`config.mk`:
```
export PLATFORM = asap7
export DESIGN_NAME = cla_pipe_adder
export DESIGN_NICKNAME = d
export VERILOG_FILES = /design/src/rtl/cla_pipe_adder.sv
export SDC_FILE = /design/constraint.sdc
export NUM_CORES = 1
export LEC_CHECK = 0
export BUFFER_PORTS_ARGS = -buffer_cell BUFx4_ASAP7_75t_R
export CORE_MARGIN = 1.5
export CORE_UTILIZATION = 55
export CORNER = BC
export DETAILED_ROUTE_END_ITERATION = 10
export PLACE_DENSITY = 0.81
export SYNTH_ARGS = -nofsm -noshare
export SYNTH_HDL_FRONTEND = slang
export SYNTH_SLANG_ARGS = --single-unit
export TNS_END_PERCENT = 5
```
`constraint.sdc`:
```
# times in ps, capacitances in fF
create_clock -name clk -period 430 [get_ports clk]
set_input_delay 64.5 -clock clk [delete_from_list [all_inputs] [get_ports clk]]
set_output_delay 64.5 -clock clk [all_outputs]
set_load 0.5 [all_outputs]
```
`src/rtl/cla_pipe_adder.sv`:
```
`default_nettype none
// +--------------------------------------------------------------------------+
// | cla_pipe_adder                                                           |
// | Pipelined carry-lookahead add/sub; one 4-bit group resolved per stage.   |
// | Revision: 1.0                                                            |
// +--------------------------------------------------------------------------+
module cla_pipe_adder #(
  parameter int WIDTH = 16
) (
  input  logic             clk,
  input  logic             rst,
  input  logic             en,
  input  logic             in_valid,
  input  logic [WIDTH-1:0] in_a,
  input  logic [WIDTH-1:0] in_b,
  input  logic             cin,
  input  logic             sub,
  output logic             out_valid,
  output logic [WIDTH-1:0] out_sum,
  output logic             out_cout,
  output logic             out_P,
  output logic             out_G,
  output logic             out_ovf
);

  localparam int NG = WIDTH / 4;

  // Packed result: {P_grp, G_grp, carry into bit 3, carry out, sum[3:0]}
  function automatic logic [7:0] cla4(input logic [3:0] a, input logic [3:0] b, input logic c);
    logic [3:0] p;
    logic [3:0] g;
    logic [4:0] cv;
    logic       gg;
    logic       pg;
    p     = a ^ b;
    g     = a & b;
    cv[0] = c;
    cv[1] = g[0] | (p[0] & c);
    cv[2] = g[1] | (p[1] & g[0]) | (p[1] & p[0] & c);
    cv[3] = g[2] | (p[2] & g[1]) | (p[2] & p[1] & g[0]) | (p[2] & p[1] & p[0] & c);
    gg    = g[3] | (p[3] & g[2]) | (p[3] & p[2] & g[1]) | (p[3] & p[2] & p[1] & g[0]);
    pg    = &p;
    cv[4] = gg | (pg & c);
    return {pg, gg, cv[3], cv[4], p ^ cv[3:0]};
  endfunction

  logic [WIDTH-1:0] r_a   [0:NG-1];
  logic [WIDTH-1:0] r_b   [0:NG-1];
  logic             r_c   [0:NG];
  logic             r_v   [0:NG];
  logic [WIDTH-1:0] r_sum [1:NG];
  logic             r_p   [1:NG];
  logic             r_g   [1:NG];
  logic             r_cm;

  logic [7:0]       w_grp [1:NG];
  logic [WIDTH-1:0] w_sum [1:NG];
  logic             w_p   [1:NG];
  logic             w_g   [1:NG];

  generate
    for (genvar k = 1; k <= NG; k++) begin : g_group
      assign w_grp[k] = cla4(r_a[k-1][4*(k-1) +: 4], r_b[k-1][4*(k-1) +: 4], r_c[k-1]);
      if (k == 1) begin : g_first
        assign w_p[k]   = w_grp[k][7];
        assign w_g[k]   = w_grp[k][6];
        assign w_sum[k] = WIDTH'(w_grp[k][3:0]);
      end else begin : g_next
        assign w_p[k]   = r_p[k-1] & w_grp[k][7];
        assign w_g[k]   = w_grp[k][6] | (w_grp[k][7] & r_g[k-1]);
        // Bits above the processed groups are always zero in the skewed sum
        assign w_sum[k] = r_sum[k-1] | (WIDTH'(w_grp[k][3:0]) << (4*(k-1)));
      end
    end
  endgenerate

  always_ff @(posedge clk) begin
    if (rst) begin
      for (int k = 0; k < NG; k++) begin
        r_a[k] <= '0;
        r_b[k] <= '0;
      end
      for (int k = 0; k <= NG; k++) begin
        r_c[k] <= 1'b0;
        r_v[k] <= 1'b0;
      end
      for (int k = 1; k <= NG; k++) begin
        r_sum[k] <= '0;
        r_p[k]   <= 1'b0;
        r_g[k]   <= 1'b0;
      end
      r_cm <= 1'b0;
    end else if (en) begin
      r_a[0] <= in_a;
      r_b[0] <= sub ? ~in_b : in_b;
      r_c[0] <= cin ^ sub;
      r_v[0] <= in_valid;
      for (int k = 1; k < NG; k++) begin
        r_a[k]   <= r_a[k-1];
        r_b[k]   <= r_b[k-1];
        r_c[k]   <= w_grp[k][4];
        r_sum[k] <= w_sum[k];
        r_p[k]   <= w_p[k];
        r_g[k]   <= w_g[k];
        r_v[k]   <= r_v[k-1];
      end
      // Last stage doubles as the output register: it only loads real results
      r_v[NG] <= r_v[NG-1];
      if (r_v[NG-1]) begin
        r_sum[NG] <= w_sum[NG];
        r_c[NG]   <= w_grp[NG][4];
        r_p[NG]   <= w_p[NG];
        r_g[NG]   <= w_g[NG];
        r_cm      <= w_grp[NG][5];
      end
    end
  end

  assign out_valid = r_v[NG];
  assign out_sum   = r_sum[NG];
  assign out_cout  = r_c[NG];
  assign out_P     = r_p[NG];
  assign out_G     = r_g[NG];
  assign out_ovf   = r_cm ^ r_c[NG];

endmodule
`default_nettype wire

```
`asap7_excerpts/config.mk`:
```
# Some lines of asap7/config.mk
# The design's config.mk overrides what is set with ?=.
export DONT_USE_CELLS          = *x1p*_ASAP7* *xp*_ASAP7*
export DONT_USE_CELLS          += SDF* ICG*
export IO_PLACER_H             ?= M4
export IO_PLACER_V             ?= M5
export PLACE_DENSITY ?= 0.60
export MIN_ROUTING_LAYER       ?= M2
export MIN_CLK_ROUTING_LAYER   ?= M4
export MAX_ROUTING_LAYER       ?= M7
```
`asap7_excerpts/tech.lef`:
```
# Some lines of asap7/lef/asap7_tech_1x_201209.lef
LAYER M1
  TYPE ROUTING ;
  DIRECTION VERTICAL ;
  PITCH 0.036 ;
  WIDTH 0.018 ;
END M1
LAYER M2
  TYPE ROUTING ;
  DIRECTION HORIZONTAL ;
  WIDTH 0.018 ;
  PITCH 0.045 0.036 ;
END M2
LAYER M3
  TYPE ROUTING ;
  DIRECTION VERTICAL ;
  PITCH 0.036 ;
  WIDTH 0.018 ;
END M3
LAYER M4
  TYPE ROUTING ;
  DIRECTION HORIZONTAL ;
  PITCH 0.048 ;
  WIDTH 0.024 ;
END M4
LAYER M5
  TYPE ROUTING ;
  DIRECTION VERTICAL ;
  PITCH 0.048 ;
  WIDTH 0.024 ;
END M5
LAYER M6
  TYPE ROUTING ;
  DIRECTION HORIZONTAL ;
  PITCH 0.064 ;
  WIDTH 0.032 ;
END M6
LAYER M7
  TYPE ROUTING ;
  DIRECTION VERTICAL ;
  PITCH 0.064 ;
  WIDTH 0.032 ;
  TYPE ROUTING ;
  DIRECTION VERTICAL ;
END M7
# Some lines of asap7/lef/asap7sc7p5t_28_R_1x_220121a.lef
SITE asap7sc7p5t
  CLASS CORE ;
  SIZE 0.054 BY 0.270 ;
END asap7sc7p5t
```
`asap7_excerpts/setRC.tcl`:
```
# Some lines of asap7/setRC.tcl
# kohm/um and fF/um, for estimates until the routed wires are extracted.
set_layer_rc -layer M2 -resistance 4.62311E-02 -capacitance 1.84542E-01
set_layer_rc -layer M3 -resistance 3.63251E-02 -capacitance 1.53955E-01
set_layer_rc -layer M4 -resistance 2.03083E-02 -capacitance 1.89434E-01
set_layer_rc -layer M5 -resistance 1.93005E-02 -capacitance 1.71593E-01
set_layer_rc -layer M6 -resistance 1.18619E-02 -capacitance 1.76146E-01
set_layer_rc -layer M7 -resistance 1.25311E-02 -capacitance 1.47030E-01
set_wire_rc -signal -resistance 3.23151E-02 -capacitance 1.73323E-01
set_wire_rc -clock -resistance 5.13971E-02 -capacitance 1.44549E-01
```
`asap7_excerpts/cells.lib`:
```
/* Excerpt of the cell library that the flow read, with its values unchanged. Cells: for some kinds
   of gate, the type with the most instances after synthesis (run 1). Some cells of the worst setup
   path after synthesis (run 1) are included. Some of that path's arcs have their delay table, with
   only the index points near the path's slews and loads. All files have the units and conditions of
   the first. Other cells, attributes and tables are omitted. */
/* asap7/lib/NLDM/asap7sc7p5t_INVBUF_RVT_FF_nldm_220122.lib.gz */
library (asap7sc7p5t_INVBUF_RVT_FF_nldm_211120) {
  delay_model : table_lookup;
  capacitive_load_unit (1,ff);
  leakage_power_unit : "1pW";
  time_unit : "1ps";
  voltage_unit : "1V";
  nom_temperature : 0;
  nom_voltage : 0.77;
  operating_conditions (PVT_0P77V_0C) {
    process : 1;
    temperature : 0;
    voltage : 0.77;
  }
  lu_table_template (delay_template_7x7_x1) {
    variable_1 : input_net_transition;
    variable_2 : total_output_net_capacitance;
  }
  cell (BUFx2_ASAP7_75t_R) {
    area : 0.0729;
    leakage_power () {
      value : 86.9786;
    }
    pin (Y) {
      direction : output;
      function : "A";
      timing () {
        related_pin : "A";
        timing_sense : positive_unate;
        timing_type : combinational;
        cell_fall (delay_template_7x7_x1) {
          index_1 ("5, 10, 20, 40");
          index_2 ("2.88, 5.76, 11.52");
          values ( \
            "15.6055, 19.421, 26.363", \
            "17.2451, 21.0313, 27.9712", \
            "20.3794, 24.1683, 31.066", \
            "25.2633, 29.1814, 36.1697" \
          );
        }
      }
    }
    pin (A) {
      direction : input;
      capacitance : 0.577042;
    }
  }
  cell (BUFx3_ASAP7_75t_R) {
    area : 0.08748;
    pin (Y) {
      direction : output;
      function : "A";
      timing () {
        related_pin : "A";
        timing_sense : positive_unate;
        timing_type : combinational;
        cell_fall (delay_template_7x7_x1) {
          index_1 ("5, 10");
          index_2 ("5.76, 11.52, 23.04");
          values ( \
            "16.5021, 21.2998, 30.376", \
            "18.1104, 22.91, 31.9999" \
          );
        }
      }
    }
    pin (A) {
      direction : input;
      capacitance : 0.693513;
    }
  }
  cell (INVx1_ASAP7_75t_R) {
    area : 0.04374;
    leakage_power () {
      value : 32.6162;
    }
    pin (Y) {
      direction : output;
      function : "!A";
    }
    pin (A) {
      direction : input;
      capacitance : 0.683716;
    }
  }
}
/* asap7/lib/NLDM/asap7sc7p5t_OA_RVT_FF_nldm_211120.lib.gz */
library (asap7sc7p5t_OA_RVT_FF_nldm_211120) {
  lu_table_template (delay_template_7x7_x1) {
    variable_1 : input_net_transition;
    variable_2 : total_output_net_capacitance;
  }
  cell (OA211x2_ASAP7_75t_R) {
    area : 0.11664;
    leakage_power () {
      value : 109.87;
    }
    pin (Y) {
      direction : output;
      function : "(A1 * B * C) + (A2 * B * C)";
      timing () {
        related_pin : "A2";
        timing_sense : positive_unate;
        timing_type : combinational;
        cell_rise (delay_template_7x7_x1) {
          index_1 ("5, 10, 20");
          index_2 ("1.44, 2.88");
          values ( \
            "18.9111, 21.8162", \
            "20.1129, 22.9737", \
            "22.9453, 25.7867" \
          );
        }
      }
    }
    pin (A1) {
      direction : input;
      capacitance : 0.541166;
    }
    pin (A2) {
      direction : input;
      capacitance : 0.570419;
    }
    pin (B) {
      direction : input;
      capacitance : 0.437017;
    }
    pin (C) {
      direction : input;
      capacitance : 0.447261;
    }
  }
}
/* asap7/lib/NLDM/asap7sc7p5t_SIMPLE_RVT_FF_nldm_211120.lib.gz */
library (asap7sc7p5t_SIMPLE_RVT_FF_nldm_250407) {
  lu_table_template (delay_template_7x7) {
    variable_1 : input_net_transition;
    variable_2 : total_output_net_capacitance;
  }
  cell (NAND2x1_ASAP7_75t_R) {
    area : 0.08748;
    cell_leakage_power : 73.0228;
    leakage_power () {
      value : 73.0228;
    }
    pin (Y) {
      direction : output;
      function : "(!A) + (!B)";
    }
    pin (A) {
      direction : input;
      capacitance : 1.07898;
    }
    pin (B) {
      direction : input;
      capacitance : 1.08055;
    }
  }
  cell (XOR2x2_ASAP7_75t_R) {
    area : 0.16038;
    pin (Y) {
      direction : output;
      function : "(A * !B) + (!A * B)";
      timing () {
        related_pin : "B";
        timing_sense : non_unate;
        timing_type : combinational;
        cell_rise (delay_template_7x7) {
          index_1 ("20, 40");
          index_2 ("1.44, 2.88, 5.76");
          values ( \
            "28.3523, 30.9757, 35.4471", \
            "32.7811, 35.3928, 39.8584" \
          );
        }
      }
    }
    pin (A) {
      direction : input;
      capacitance : 0.995826;
    }
    pin (B) {
      direction : input;
      capacitance : 1.08174;
    }
  }
}
/* asap7/lib/NLDM/asap7sc7p5t_SEQ_RVT_FF_nldm_220123.lib */
library (asap7sc7p5t_SEQ_RVT_FF_nldm_220123) {
  cell (DFFHQNx1_ASAP7_75t_R) {
    area : 0.2916;
    leakage_power () {
      value : 150.698;
    }
    pin (QN) {
      direction : output;
      function : "IQN";
    }
    pin (CLK) {
      direction : input;
      capacitance : 0.52201;
    }
    pin (D) {
      direction : input;
      capacitance : 0.62135;
    }
    ff (IQN,IQNN) {
      clocked_on : "CLK";
      next_state : "!D";
    }
  }
}
```
# == Use of the excerpt's cells after synthesis (run 1) ==
# synth_cells_by_type
cell,count,total_area_um2
DFFHQNx1,139,40.532
NAND2x1,108,9.448
OA211x2,107,12.480
INVx1,76,3.324
BUFx2,50,3.645
XOR2x2,24,3.849
BUFx3,7,0.612
types not in the excerpt (34),147,18.458
total,658,92.350

# == Slew, load and delay along the worst setup path after synthesis (run 1) ==
# OpenSTA, ideal clock, no wires.
# synth_launch
kind,input -> register
port_arrival_ps,64.5
# synth_arcs
cell,pins,edge_in_out,input_slew_ps,fanout,load_fF,cell_delay_ps,t_out_ps
BUFx3,A -> Y,fall -> fall,0.0,8,7.55,16.4,80.9
BUFx2,A -> Y,fall -> fall,15.6,10,10.04,27.9,108.8
XOR2x2,B -> Y,fall -> rise,27.6,1,0.57,28.5,137.3
OA211x2,A2 -> Y,rise -> rise,6.8,1,0.62,17.7,155.0
# synth_path_end
arrival_time_ps,155.0
required_ps,414.8
path_slack_ps,259.8

==> run_results.csv, run 1 <==
group,metric,value,unit
die,coreArea,163.8,um^2
timing,drv_slew,0,
pwr,internal_power,944.4,uW
cts,numCtsBuffers,17,
final_layout,seq_area,40.53,um^2
synthesis,postSynthCellCount,658,
critical_path,critical_path.cell_chain,"BUFx4 -> INVx2 -> BUFx6f -> NAND2x1 -> OA211x2",
timing,max_freq,4168,MHz
pwr,clockPowerShare,0.431,
die,start_util,0.5639,
timing,max_slew_margin,0.4302,
critical_path,crit_family,"buffers and inverters",
die,pin_count,59,
cts,cts_tree,"done",
final_layout,fillers,761,
routing,wl_per_cell,1.821,um
place,gp_congestion,0.5540,
routing,detail-route-antenna-nets,0,
die,dieHeight,15.96,um
timing,fin_skew,3.265,ps
pwr,combinationalPowerShare,0.128,
synthesis,synth_cell_types,41,
timing,tightestPinTransition,182.3,ps
synthesis,yosysTopAreaCell,"DFFHQNx1",
synthesis,seq_area_frac_synth,0.4389,
timing,tns,0,ps
routing,drt-total-wl,1.428,mm
die,die-area,254.6,um^2
final_layout,multi_input_area,43.54,um^2
grt,grt_first_pass_wirelength,2.396,mm
routing,dr_total_vias,5644,
pwr,p_total,1.251,mW
synthesis,synth.area.top_cells,"DFFHQNx1 (44%), OA211x2 (14%), NAND2x1 (10%), XOR2x2 (4.2%), BUFx2 (3.9%)",
timing,rsz0062_at_grt,"no",
grt,grt_pass1_vias,5179,
place,dp_hpwl,992.7,um
final_layout,n_antenna_cell,0,
place,place_ws,133.0,ps
critical_path,crit_type,"in2reg",
grt,grt_max_degree,109,
place,port_buffers,58,
synthesis,ys_warn_count,7,
timing,hold_ws,25.11,ps
die,dieWidth,15.96,um
critical_path,crit_required,480,ps
final_layout,syn2layout_area_growth,10.74,%
pwr,ir_drop,3.388,mV
routing,dr.pass1.iters,4,
synthesis,synth_nets,700,
timing,fin_crit_sh,0.5579,
critical_path,worstPathMaxFanout,69,
critical_path,endpoint_kind,"flop",
final_layout,final_nets,719,
synthesis,synth_most_common_cell,"DFFHQNx1",
synthesis,synth_seq_cells,139,
run,cap_violations,0,
routing,drt_iter0_markers,159,
cts,postCtsSetupRepairBufs,0,
critical_path,crit_slowest_cell,"INVx2",
cts,cts_resized,0,
critical_path,cp.buffers_inverters,3,
critical_path,slowest_delay,69,ps
routing,drc_errors,0,
die,row_count,47,
critical_path,critPathLaunchType,"input pin",
hold_path,hold_class,"in2reg",
synthesis,syn_area,92.35,um^2
timing,finalSetupViolCount,0,
timing,layout_min_cycle_time,239.9,ps
timing,finalHoldViolCount,0,
pwr,leakage,66.06,nW
pwr,pwr-share-seq,0.441,
cts,clkTransAtPathRegs,12,ps
cts,h-tree-depth,4,
pwr,power.density,12240,nW/um^2
cts,cts_max_path_buffers,2,
critical_path,cp.arrival,290,ps
final_layout,final_area,102.3,um^2
outcome,outcome,"complete, no violations",
pwr,power.net_switching,306.9,uW
place,place_area,96.58,um^2
grt,overflow,0,
final_layout,utilization,0.6244,
cts,hold_buffers,0,
place,dp_cells,752,
pwr,swShare,0.2452,
cts,ctsRootBufferMaster,"BUFx4",
routing,routed_via_density,7.199,
cts,clk_latency,61,ps
synthesis,synth_common_cells,"DFFHQNx1 (139), NAND2x1 (108), OA211x2 (107), INVx1 (76), BUFx2 (50)",
synthesis,async_flop_share,0,
timing,fin_ws,190.1,ps
synthesis,syn_avg_cell_area,0.1403,um^2
synthesis,synth_top_area_frac,0.4389,
synthesis,yosys_most_used_dff,"DFFHQNx1",
grt,global_route.usage.total,0.07172,
cts,cts_sinks,139,
final_layout,drive_above_1_share,0.4101,
final_layout,instances_no_fill,784,
-- registers in the layout, summed over array words and instances (netlist names) --
name / count
r_v: 5
r_c: 5
r_g: 4
r_p: 4
r_a: 40
r_sum: 40
r_cm: 1
r_b: 40
-- worst paths after layout --
check	from	endpoint	slack, ps	cells past startpoint
max	en	r_b[0][15]	190	5
min	rst	r_p[0][2]	25	2
max reg2reg	r_b[0][60]	r_sum[0][79]	266	5
min reg2reg	r_sum[0][57]	r_sum[0][73]	34	1
-- cell usage in the layout, fill, tap and decap left out, drive strengths merged, types with 3 or more instances in the layout --
cell,synthesis,routed
OAI22,8,8
AOI21,3,3
OA22,5,5
OAI21,9,9
BUF,61,83
FA,4,4
AO221,7,7
XNOR2,18,18
NAND2,109,109
INV,78,88
OA211,107,107
OA21,8,8
OR4,4,4
AO32,16,16
OR3,6,6
AND2,10,10
XOR2,24,24
MAJ,8,8
DFFHQN,139,139
OR2,7,7
NOR2,4,4
AO21,8,8
-- cell families after synthesis --
logic type | Yosys count | synth area share
flops | 139 | 0.4389
xor+xnor | 42 | 0.07357
compound gates | 179 | 0.2341
buf+inv | 139 | 0.08967
simple gates | 147 | 0.1435
fa+ha+maj | 12 | 0.02021
-- area by class of cell --
cell class                      instances  share of cell area
Clock buffer                           22             0.04676
Clock inverter                         10            0.008839
Inverter                               78             0.03393
Multi-Input combinational cell        380              0.4257
Sequential cell                       139              0.3964
Tap cell                               94             0.02680
Timing Repair Buffer                   61             0.06159
-- layer usage --
layer | track usage | routed length, um
M7 | 0 | 0
M6 | 0 | 0
M5 | 0.02279 | 40
M4 | 0.02781 | 125
M3 | 0.1327 | 675
M2 | 0.1685 | 587
-- power groups by stage --
stage / clock network (mW) / registers, mW / logic, mW
after global routing: 0.558 / 0.554 / 0.167
after global placement: 0 / 0.565 / 0.155
after floorplan: 0 / 0.562 / 0.140
final: 0.540 / 0.552 / 0.160
after CTS: 0.544 / 0.552 / 0.159
after detailed placement: 0 / 0.566 / 0.158
-- worst reg2reg max path, stage delays in order, from the launching register on --
cell      delay, ps
DFFHQNx1         53
FAx1             24
INVx1            15
MAJx2            24
OA211x2          22
AO221x1          22
No activity file was read; power rests on OpenSTA's default activity.
==> inputs of run 2 (changes only) <==
Clock period 430 ps to 245 ps, I/O delays scaled along.
==> run 2 against run 1 <==
  * Clock power is 94% higher
  * Non-clock buffer count is 23 higher
  * Total power is 84% higher
  * Global-route usage is 0.055 points lower
  * Clock-buffer cell count is 1 higher
  * Sequential cell count stayed put
  * Final cell count is 2.9% higher
  * Largest power group is now clock
==> run_results.csv, run 2 (synthesized netlist as in run 1, its figures left out) <==
group,metric,value,unit
timing,layout_min_cycle_time,186.4,ps
timing,finalSetupViolCount,0,
pwr,ir_drop,7.049,mV
final_layout,syn2layout_area_growth,13.72,%
critical_path,crit_slowest_cell,"DFFHQNx1",
final_layout,final_nets,742,
timing,finalHoldViolCount,0,
place,port_buffers,58,
critical_path,crit_family,"flip-flops",
pwr,power.net_switching,542.4,uW
place,dp_hpwl,1.029,mm
timing,max_freq,5365,MHz
timing,max_slew_margin,0.7129,
grt,grt_first_pass_wirelength,2.389,mm
grt,grt_max_degree,52,
critical_path,crit_type,"reg2out",
routing,dr_total_vias,5656,
grt,global_route.usage.total,0.07117,
cts,cts_sinks,139,
die,coreArea,163.8,um^2
pwr,clockPowerShare,0.455,
pwr,leakage,68.30,nW
cts,h-tree-depth,4,
timing,fin_crit_sh,0.7608,
final_layout,final_common_cell,"DFFHQNx1",
final_layout,n_antenna_cell,0,
critical_path,r2r_cells,5,
die,start_util,0.5639,
place,gp_congestion,0.5592,
critical_path,ff2ff_setup_slack,79,ps
routing,wl_per_cell,1.770,um
pwr,swShare,0.2355,
grt,grt_pass1_vias,5209,
critical_path,critical_path.cell_chain,"XOR2x2 -> BUFx4",
critical_path,worstPathMaxFanout,3,
routing,wl_m2,607,um
routing,routed_via_density,7.009,
critical_path,critPathLaunchType,"flop",
routing,drt-total-wl,1.428,mm
routing,dr.pass1.iters,4,
routing,dr_wl_m4,112,um
pwr,internal_power,1.760,mW
hold_path,hold_class,"in2reg",
timing,tightestPinTransition,91.87,ps
cts,clkTransAtPathRegs,12,ps
timing,fin_skew,4.488,ps
critical_path,r2r-end,"r_sum[0][79]",
outcome,outcome,"complete, no violations",
critical_path,startpoint,"r_c[0][4]",
die,pin_count,59,
final_layout,largestRegisters,"r_a (40), r_b (40), r_sum (40)",
cts,clk_latency,62,ps
critical_path,endpoint_kind,"primary output",
die,dieWidth,15.96,um
final_layout,fillers,777,
cts,cts_tree,"done",
critical_path,cp.buffers_inverters,1,
routing,detail-route-antenna-nets,0,
routing,drc_errors,0,
pwr,combinationalPowerShare,0.125,
critical_path,critPathCapture,"out_ovf",
routing,drt_iter0_markers,219,
die,dieHeight,15.96,um
grt,overflow,0,
timing,tns,0,ps
timing,hold_ws,7.447,ps
routing,m3_length,668,um
critical_path,path_depth,2,
final_layout,drive_above_1_share,0.4292,
die,die-area,254.6,um^2
critical_path,crit_required,208,ps
pwr,pwr-share-seq,0.421,
critical_path,slowest_delay,45,ps
final_layout,layout_common_cells,"DFFHQNx1 (139), NAND2x1 (108), OA211x2 (107)",
timing,rsz0062_at_grt,"no",
cts,cts_max_path_buffers,2,
critical_path,cp.arrival,150,ps
critical_path,r2r-start,"r_a[3][12]",
die,row_count,47,
cts,ctsRootBufferMaster,"BUFx4",
cts,numCtsBuffers,17,
run,cap_violations,0,
timing,drv_slew,0,
pwr,power.density,21930,nW/um^2
-- run 2: cell count changes in the layout (fill, tap and decap cells not counted) --
| cell | previous run | this run |
|---|---|---|
| BUFx2 | 1 | 18 |
| BUFx24 | 2 | 5 |
| BUFx3 | 1 | 5 |
| INVx3 | 5 | 6 |
| INVx5 | 3 | 2 |
| INVx6 | 2 | 1 |
-- run 2: power groups by stage --
stage          clock network, mW  logic [mW]  registers (mW)
6_report                    1.05       0.287           0.969
5_1_grt                     1.08       0.300           0.971
4_1_cts                     1.05       0.285           0.969
3_5_place_dp                   0       0.280           0.993
3_3_place_gp                   0       0.275           0.992
2_1_floorplan                  0       0.246           0.986
-- run 2: worst register-to-register path, stage by stage (launching register included) --
cell and delay [ps]:
DFFHQNx1 54, FAx1 24, INVx1 15, MAJx2 24, OA211x2 22, AO221x1 22
-- run 2: layout make-up --
cell class | count | area (um^2) | share of cell area
sequential | 139 | 40.53 | 0.3859
clock inverter | 9 | 0.7582 | 0.007219
tap | 94 | 2.741 | 0.02610
timing repair buffer | 84 | 8.398 | 0.07997
inverter | 78 | 3.470 | 0.03304
multi-input combinational | 380 | 43.54 | 0.4145
clock buffer | 23 | 5.584 | 0.05317
-- run 2: worst min-delay path by stage --
stage,to,start,slack [ps],cells past startpoint
final,r_p[0][2],rst,7,3
after global routing,r_p[0][2],rst,5,3
after CTS,r_a[0][0],in_a[0],0.4,2
after detailed placement,r_p[0][1],r_p[0][1],35,1
after global placement,r_p[0][1],r_p[0][1],35,1
after floorplan,r_p[0][1],r_p[0][1],33,1
-- run 2: timing repair --
item / CTS / global route
setup buffers: 0 / 0
hold endpoints to repair: 15 / 5
hold buffers: 13 / 5
resized for setup: 0 / 0
setup endpoints to repair: 0 / 0
-- run 2: metal layers --
layer	GRT usage	vias to the layer above	part of all wire
M7	0	-	0
M6	0	0	0
M5	0.01970	0	0.028
M4	0.03048	38	0.078
M3	0.1312	241	0.47
M2	0.1678	3068	0.43
M1	-	2309	-
-- run 2: per-stage QoR --
stage	instances	utilization	setup WS (ps)	cell area, um^2	power [mW]
5_1_grt	807	0.6412	52.59	105.0	2.354
6_report	807	0.6412	58.59	105.0	2.303
3_3_place_gp	757	0.5945	48.60	97.37	1.267
4_1_cts	802	0.6390	56.01	104.7	2.306
2_1_floorplan	658	-	84.13	92.35	1.232
3_5_place_dp	757	0.5945	46.08	97.37	1.273
==> inputs of run 3 (changes only) <==
Settings changed: CORE_UTILIZATION 55 to 54, PLACE_DENSITY 0.81 to 0.83.
Clock period 245 ps to 160 ps, I/O delays scaled along.
==> run 3 against run 2 <==
  * The flow now finishes with violations (negative setup slack)
  * Worst hold slack worse by 3.9 ps
  * Cell area is 3.6% higher
  * Sequential cell count stayed put
  * Worst setup slack worse by 67 ps
  * Die area is 1.5% higher
  * Clock-buffer cell count is 7 higher
  * Via count is 6.0% higher
  * First-iteration DRC count is 7.3% lower
  * Critical path depth stayed put
  * Sequential power is 53% higher
  * Critical path type unchanged
==> run_results.csv, run 3 (synthesized netlist as in run 1, its figures left out) <==
group,metric,value,unit
die,row_count,47,
grt,grt_busiest_layer,"M2",
grt,globalRoutem3Util,0.1400,
final_layout,fillers,729,
outcome,violations,"negative setup slack",
grt,grt_pass1_vias,5396,
critical_path,worstPathMaxFanout,3,
routing,drt_iter0_markers,203,
place,gp_congestion,0.5742,
critical_path,r2r-end,"r_sum[0][79]",
routing,drt-total-wl,1.496,mm
critical_path,ff2ff_setup_slack,6,ps
final_layout,drive_above_1_share,0.4672,
grt,m4_usage,0.02355,
place,place_ws,4.372,ps
pwr,clockPowerShare,0.417,
die,dieHeight,16.08,um
critical_path,endpoint_kind,"primary output",
die,pin_count,59,
outcome,outcome,"finished, violations left",
pwr,power.density,30970,nW/um^2
final_layout,final_area,108.8,um^2
grt,m2_usage,0.1635,
place,port_buffers,58,
pwr,combinationalPowerShare,0.146,
critical_path,crit_required,136,ps
routing,dr_total_vias,5998,
timing,tns,-8.621,ps
die,start_util,0.5592,
critical_path,r2r_cells,5,
die,coreArea,165.1,um^2
final_layout,utilization,0.6589,
final_layout,largestRegisters,"r_a (40), r_b (40), r_sum (40)",
final_layout,seq_area,40.55,um^2
timing,finalHoldViolCount,0,
grt,grt_max_degree,53,
timing,drv_slew,0,
grt,grt_first_pass_wirelength,2.524,mm
pwr,ir_drop,9.346,mV
timing,layout_min_cycle_time,168.6,ps
hold_path,whs_endpoint,"r_p[0][2]",
routing,detail-route-antenna-nets,0,
final_layout,multi_input_area,43.54,um^2
critical_path,r2r-start,"r_c[0][3]",
cts,clk_latency,64,ps
timing,fin_ws,-8.621,ps
timing,finalSetupViolCount,1,
routing,drc_errors,0,
cts,cts_sinks,139,
pwr,internal_power,2.588,mW
cts,h-tree-depth,4,
final_layout,syn2layout_area_growth,17.82,%
die,dieWidth,16.08,um
place,dp_hpwl,1.077,mm
cts,numCtsBuffers,17,
routing,dr.pass1.iters,6,
pwr,leakage,71.80,nW
hold_path,holdPathStages,4,
place,place_area,100.4,um^2
grt,overflow,0,
cts,ctsRootBufferMaster,"BUFx4",
critical_path,critPathLaunchType,"flop",
timing,tightestPinTransition,96.07,ps
hold_path,holdCritStartpoint,"rst",
timing,fin_crit_sh,1.054,
timing,rsz0062_at_grt,"yes",
critical_path,cp.arrival,145,ps
routing,routed_via_density,7.007,
hold_path,hold_class,"in2reg",
die,die-area,258.5,um^2
timing,max_slew_margin,0.6998,
pwr,power.net_switching,782.1,uW
grt,global_route.usage.total,0.07222,
cts,cts_tree,"done",
pwr,swShare,0.2321,
cts,cts_max_path_buffers,2,
final_layout,layout_common_cells,"DFFHQNx1 (138), NAND2x1 (108), OA211x2 (107)",
cts,clkTransAtPathRegs,11,ps
final_layout,n_antenna_cell,0,
routing,wl_per_cell,1.748,um
final_layout,final_nets,791,
timing,max_freq,5930,MHz
run,cap_violations,0,
critical_path,crit_type,"reg2out",
pwr,pwr-share-seq,0.438,
timing,fin_skew,5.285,ps
final_layout,final_common_cell,"DFFHQNx1",
-- run 3: cell count changes in the layout (fill, tap and decap cells not counted), sizes merged --
cell  change
BUF      +56
INV       -7
-- run 3: routing by layer --
| layer | up-vias | part of all wire | wire length (um) |
|---|---|---|---|
| M1 | 2408 | - | - |
| M2 | 3225 | 0.41 | 606 |
| M3 | 321 | 0.48 | 714 |
| M4 | 44 | 0.084 | 126 |
| M5 | 0 | 0.032 | 48 |
| M6 | 0 | 0 | 0 |
| M7 | - | 0 | 0 |
-- run 3: layout make-up --
cell class,count,area share
clock inverters,2,0.001340
well taps,94,0.02519
multi-input cells,380,0.4001
flip-flops and latches,139,0.3726
repair buffers,133,0.1197
inverters,78,0.03189
clock buffers,30,0.04918
-- run 3: power groups by stage --
stage | clock network (mW) | registers [mW] | logic (mW)
6_report | 1.40 | 1.48 | 0.491
5_1_grt | 1.46 | 1.48 | 0.511
4_1_cts | 1.41 | 1.48 | 0.488
3_5_place_dp | 0 | 1.51 | 0.467
3_3_place_gp | 0 | 1.51 | 0.460
2_1_floorplan | 0 | 1.51 | 0.377
-- run 3: repair_timing --
item                                    4_1_cts  5_1_grt
hold buffers                                 37        1
gates resized for setup                       3        3
pin swaps                                     1        1
endpoints found under the setup margin        2        5
setup buffers                                 1        0
hold endpoints to repair                     21        1
-- run 3: how the worst max path moves through the flow --
stage | end | depth (start not counted) | slack, ps | startpoint
floorplan | r_sum[0][79] | 5 | 0.5 | r_a[3][12]
global placement | r_a[0][14] | 5 | 8 | en
detailed placement | r_sum[0][79] | 5 | 4 | r_c[0][3]
CTS | out_ovf | 2 | -10 | r_c[0][4]
global route | out_ovf | 2 | -15 | r_c[0][4]
finish | out_ovf | 2 | -9 | r_c[0][4]
-- run 3: metrics by stage --
step	cells	hold slack, ps	power (mW)
after floorplan	658	33.03	1.887
after global routing	856	0.3615	3.445
after global placement	785	34.74	1.970
after detailed placement	785	35.01	1.979
after CTS	855	2.509	3.379
final	856	3.531	3.370
-- run 3: worst max-delay path: stages (launching register included) --
cell,delay [ps]
DFFHQNx1,43
XOR2x2,28
BUFx6f,11
